--- src/rtl/decod_scan_seq.sv ---
// Registered SEL_W-to-2^SEL_W one-hot decoder with direct and scan modes.
// Optional skip mask for the scan walk: define DEC_SKIP_MASK_EN.
module decod_scan_seq #(
  parameter int SEL_W = 3,
  parameter int DWELL = 4
) (
  input  logic                    clk,
  input  logic                    rst_n,
  input  logic                    en,
  input  logic                    mode,
  input  logic [SEL_W-1:0]        sel,
`ifdef DEC_SKIP_MASK_EN
  input  logic [(1<<SEL_W)-1:0]   skip_mask,
`endif
  output logic [(1<<SEL_W)-1:0]   out,
  output logic [SEL_W-1:0]        idx,
  output logic                    wrap
);
  localparam int OUT_W = 1 << SEL_W;
  localparam logic [7:0] LAST = 8'(DWELL - 1);

  typedef enum logic [1:0] {IDLE, DIRECT, SCAN} state_t;

  state_t           state;
  logic [7:0]       dwell_cnt;
  logic             paused;   // scan was interrupted by en=0; resume at held idx
  logic [SEL_W-1:0] nxt;
  logic             nxt_ok;
  logic             step;

  function automatic logic [OUT_W-1:0] onehot(input logic [SEL_W-1:0] i);
    onehot = '0;
    onehot[i] = 1'b1;
  endfunction

`ifdef DEC_SKIP_MASK_EN
  // Descending search so the nearest unmasked index after idx wins; k=OUT_W is idx itself.
  always_comb begin
    logic [SEL_W-1:0] cand;
    nxt    = idx;
    nxt_ok = 1'b0;
    for (int k = OUT_W; k >= 1; k--) begin
      cand = idx + SEL_W'(k);
      if (!skip_mask[cand]) begin
        nxt    = cand;
        nxt_ok = 1'b1;
      end
    end
  end
  assign step = (dwell_cnt == LAST) || skip_mask[idx] || (out == '0);
`else
  assign nxt    = idx + 1'b1;
  assign nxt_ok = 1'b1;
  assign step   = (dwell_cnt == LAST);
`endif

  always_ff @(posedge clk or negedge rst_n) begin
    if (!rst_n) begin
      state     <= IDLE;
      out       <= '0;
      idx       <= '0;
      wrap      <= 1'b0;
      dwell_cnt <= '0;
      paused    <= 1'b0;
    end else begin
      wrap <= 1'b0;
      if (!en) begin
        state     <= IDLE;
        out       <= '0;
        dwell_cnt <= '0;
        if (state == SCAN) paused <= 1'b1;
      end else if (!mode) begin
        state     <= DIRECT;
        out       <= onehot(sel);
        idx       <= sel;
        dwell_cnt <= '0;
        paused    <= 1'b0;
      end else begin
        state <= SCAN;
        if (state == DIRECT || (state == IDLE && !paused)) begin
          idx       <= sel;
          out       <= onehot(sel);
          dwell_cnt <= '0;
        end else if (state == IDLE) begin
          out       <= onehot(idx);
          dwell_cnt <= '0;
        end else if (step) begin
          dwell_cnt <= '0;
          if (nxt_ok) begin
            idx  <= nxt;
            out  <= onehot(nxt);
            wrap <= (nxt < idx);
          end else begin
            out <= '0;
          end
        end else begin
          dwell_cnt <= dwell_cnt + 8'd1;
        end
      end
    end
  end
endmodule
--- config.mk ---
export PLATFORM = ihp-sg13g2
export DESIGN_NAME = decod_scan_seq
export DESIGN_NICKNAME = d
export VERILOG_FILES = /design/src/rtl/decod_scan_seq.sv
export SDC_FILE = /design/constraint.sdc
export NUM_CORES = 1
export LEC_CHECK = 0
export CAP_MARGIN = 0
export CORE_UTILIZATION = 45
export DETAILED_ROUTE_END_ITERATION = 6
export DONT_BUFFER_PORTS = 1
export GPL_TIMING_DRIVEN = 0
export PLACE_DENSITY_LB_ADDON = 0.25
export SLEW_MARGIN = 0
export SYNTH_ARGS = -nofsm -noshare
export SYNTH_HDL_FRONTEND = slang
export SYNTH_SLANG_ARGS = --single-unit
--- constraint.sdc ---
create_clock -name clk -period 2.5 [get_ports clk]
set_input_delay 0.125 -clock clk [delete_from_list [all_inputs] [get_ports clk]]
set_output_delay 0.125 -clock clk [all_outputs]
set_load 0.01 [all_outputs]
==> flow_metrics.tcl <==
set metrics [dict create \
    status "finished, final reports clean" \
    avgSynthCellArea_um2 15.8 \
    grt_max_degree 24 \
    power.density_nw_per_um2 302 \
    stdcell_area_um2 2600 \
    synth-seq-cells 23 \
    place_inst 164 \
    die_w_um 109 \
    utilization_pct 49.2 \
    slew_viol_final 0 \
    clkTransAtPathRegs_ps 50 \
    placed_area_um2 2520 \
    reg2reg_from "dwell_cnt[4]" \
    dp_slack_ps 1250 \
    wl_metal3_mm 2.10 \
    path_class "register to register" \
    tns_ps 0 \
    dieHeight_um 109 \
    worst_hold_path_type "input pin to asynchronous set/reset pin" \
    post-route-min-period_ps 1280 \
    grt_first_pass_wirelength_mm 7.42 \
    hold_buffers 0 \
    finalCritPeriodShare_pct 51.3 \
    ctsHtreeMaxLevel 2 \
    wl_metal2_mm 2.24 \
    core.rowCount 19 \
    cts.sink_count 23 \
    synthesis.area_um2 2450 \
    clockRootBuffer "buf_4" \
    slowest_delay_ps 240 \
    drt-wirelength-per-cell_um 26.2 \
    max_freq_mhz 780 \
    setup_viol_count_final 0 \
    insertion_delay_ps 190 \
    synth_warnings 1 \
    dp_hpwl_mm 3.35 \
    drv_fanout 0 \
    regArea_um2 1130 \
    power_mw 0.783 \
    wirelength_mm 4.46 \
    drcViolationCount 0 \
    vias 1148 \
    overflow 0 \
    finClkSkew_ps 8.45 \
    wl_metal4_um 115 \
    critical-path-slowest-cell "or4_1" \
    post-cts-setup-buffers 0 \
    crit_path_start_kind "register" \
    cts_tree "done" \
    port_buffers 0 \
    diodes 0 \
    required_ps 2580 \
    routabilityCongestion 0.480 \
    clockBufferDepth 2 \
    final_cells 170 \
    grt_pass1_vias 1164 \
    rsz0062_at_grt "no" \
    die-area_um2 11800 \
    timing.final.ws_setup_ps 1220 \
    syn2layout_area_growth_pct 5.84 \
    final_antenna_net_count 0 \
    syn-num-nets 162 \
    nNetsFinal 178 \
    p_leak_nw 177 \
    initial_core_util_pct 46.5 \
    core_um2 5270 \
    multi_input_area_um2 1180 \
    maxCapViolCount 0 \
    path_max_fanout 8 \
    drive_above_1_share_pct 7.65 \
    io_pins 19 \
    syn_inst 155 \
    drtPass1Iterations 4 \
    timing.rr.end "out[2]" \
    fillers 314 \
    routed_via_density 6.75 \
    grtUsageTotal_pct 5.52 \
    cts-resized-gates 0 \
    post_synth_num_cell_types 28 \
    tightest_slew_ps 333 \
    end_kind "register" \
    arrival_ps 1360 \
    yosys_most_used_dff "dfrbpq_1" \
    drtIter0Drc 52 \
    nWellTaps 0 \
    rr_worst_depth 6 \
    worst_hold_slack_ps 25.5 \
    worstPathCellList "or4_1, or3_2, buf_8, buf_1, a22oi_1, a21o_1" \
    hold_violations 0 \
    ys_seq_area_share_pct 45.9 \
    rrSetupSlack_ps 1220 \
    grt_antenna_before_repair 0 \
    cts_inserted_buffers 5 \
    peakVddDrop_mv 2.16 \
    slew_headroom_pct 86.7 \
]
critical path, delay by kind of cell (launching register included):
family / cells / cell delay, ps
flops: 1 / 220
simple gates: 2 / 470
buf+inv: 2 / 240
compound gates: 2 / 250
kinds of logic after synthesis:
kind of cell	after synthesis	synth area share, %
AND/OR/NAND/NOR	79	28.7
AO/OA/AOI/OAI	31	13.7
flip-flops	23	45.9
buffers and inverters	13	6.07
XOR/XNOR	7	4.14
multiplexers	2	1.48
state kept, by name, indices dropped and copies added (netlist names):
| name | flops |
|---|---|
| out | 8 |
| paused | 1 |
| dwell_cnt | 8 |
| wrap | 1 |
| idx | 3 |
| state | 2 |
cell type report:
class                           count  area share [%]
Multi-Input combinational cell    119            45.4
Sequential cell                    23            43.4
Buffer                              9            4.89
Clock buffer                        5            2.80
Timing Repair Buffer                9            2.52
Inverter                            4           0.839
Clock inverter                      1           0.210
metal layers:
| metal | part of all wire (%) | GRT usage, % |
|---|---|---|
| Metal2 | 50 | 14.0 |
| Metal3 | 47 | 8.74 |
| Metal4 | 2.6 | 0 |
| Metal5 | 0.067 | 0 |
synth_stat cells, types with 3 or more instances:
library cell / n / share of area (%)
and2_1: 10 / 3.7
a22oi_1: 9 / 4.0
a221oi_1: 3 / 1.8
nor3_1: 4 / 1.5
dfrbpq_1: 23 / 46
inv_1: 4 / 0.89
nor2b_1: 9 / 3.3
nand2_1: 14 / 4.1
o21ai_1: 11 / 4.1
buf_8: 3 / 2.9
xor2_1: 5 / 3.0
a21o_1: 6 / 3.1
nand3_1: 9 / 3.3
buf_2: 3 / 1.1
and3_1: 6 / 3.1
nor2_1: 17 / 5.0
how the worst max path moves through the flow:
stage / startpoint / endpoint / slack (ps) / cells after the start
finish: dwell_cnt[4] / out[2] / 1220 / 6
global route: dwell_cnt[4] / out[2] / 1150 / 6
CTS: dwell_cnt[4] / out[2] / 1230 / 6
detailed placement: dwell_cnt[4] / out[2] / 1250 / 6
global placement: dwell_cnt[4] / out[7] / 1410 / 4
floorplan: dwell_cnt[4] / out[2] / 1490 / 5
report_power, final:
part           switching (mW)  internal, mW
logic                  0.0479        0.0394
registers              0.0165         0.521
clock network          0.0830        0.0750
layout by cell type (no fill, tap or decap), drive strengths merged, types with 3 or more instances in the layout:
| master | netlist | final |
|---|---|---|
| inv | 4 | 5 |
| nor3 | 4 | 4 |
| and3 | 6 | 6 |
| dfrbpq | 23 | 23 |
| a221oi | 3 | 3 |
| nand2 | 14 | 14 |
| nor2b | 9 | 9 |
| and2 | 10 | 10 |
| buf | 9 | 23 |
| nand3 | 9 | 9 |
| xor2 | 5 | 5 |
| o21ai | 11 | 11 |
| nor2 | 17 | 17 |
| a21o | 6 | 6 |
| a22oi | 9 | 9 |
No activity file was read; power rests on OpenSTA's default activity.
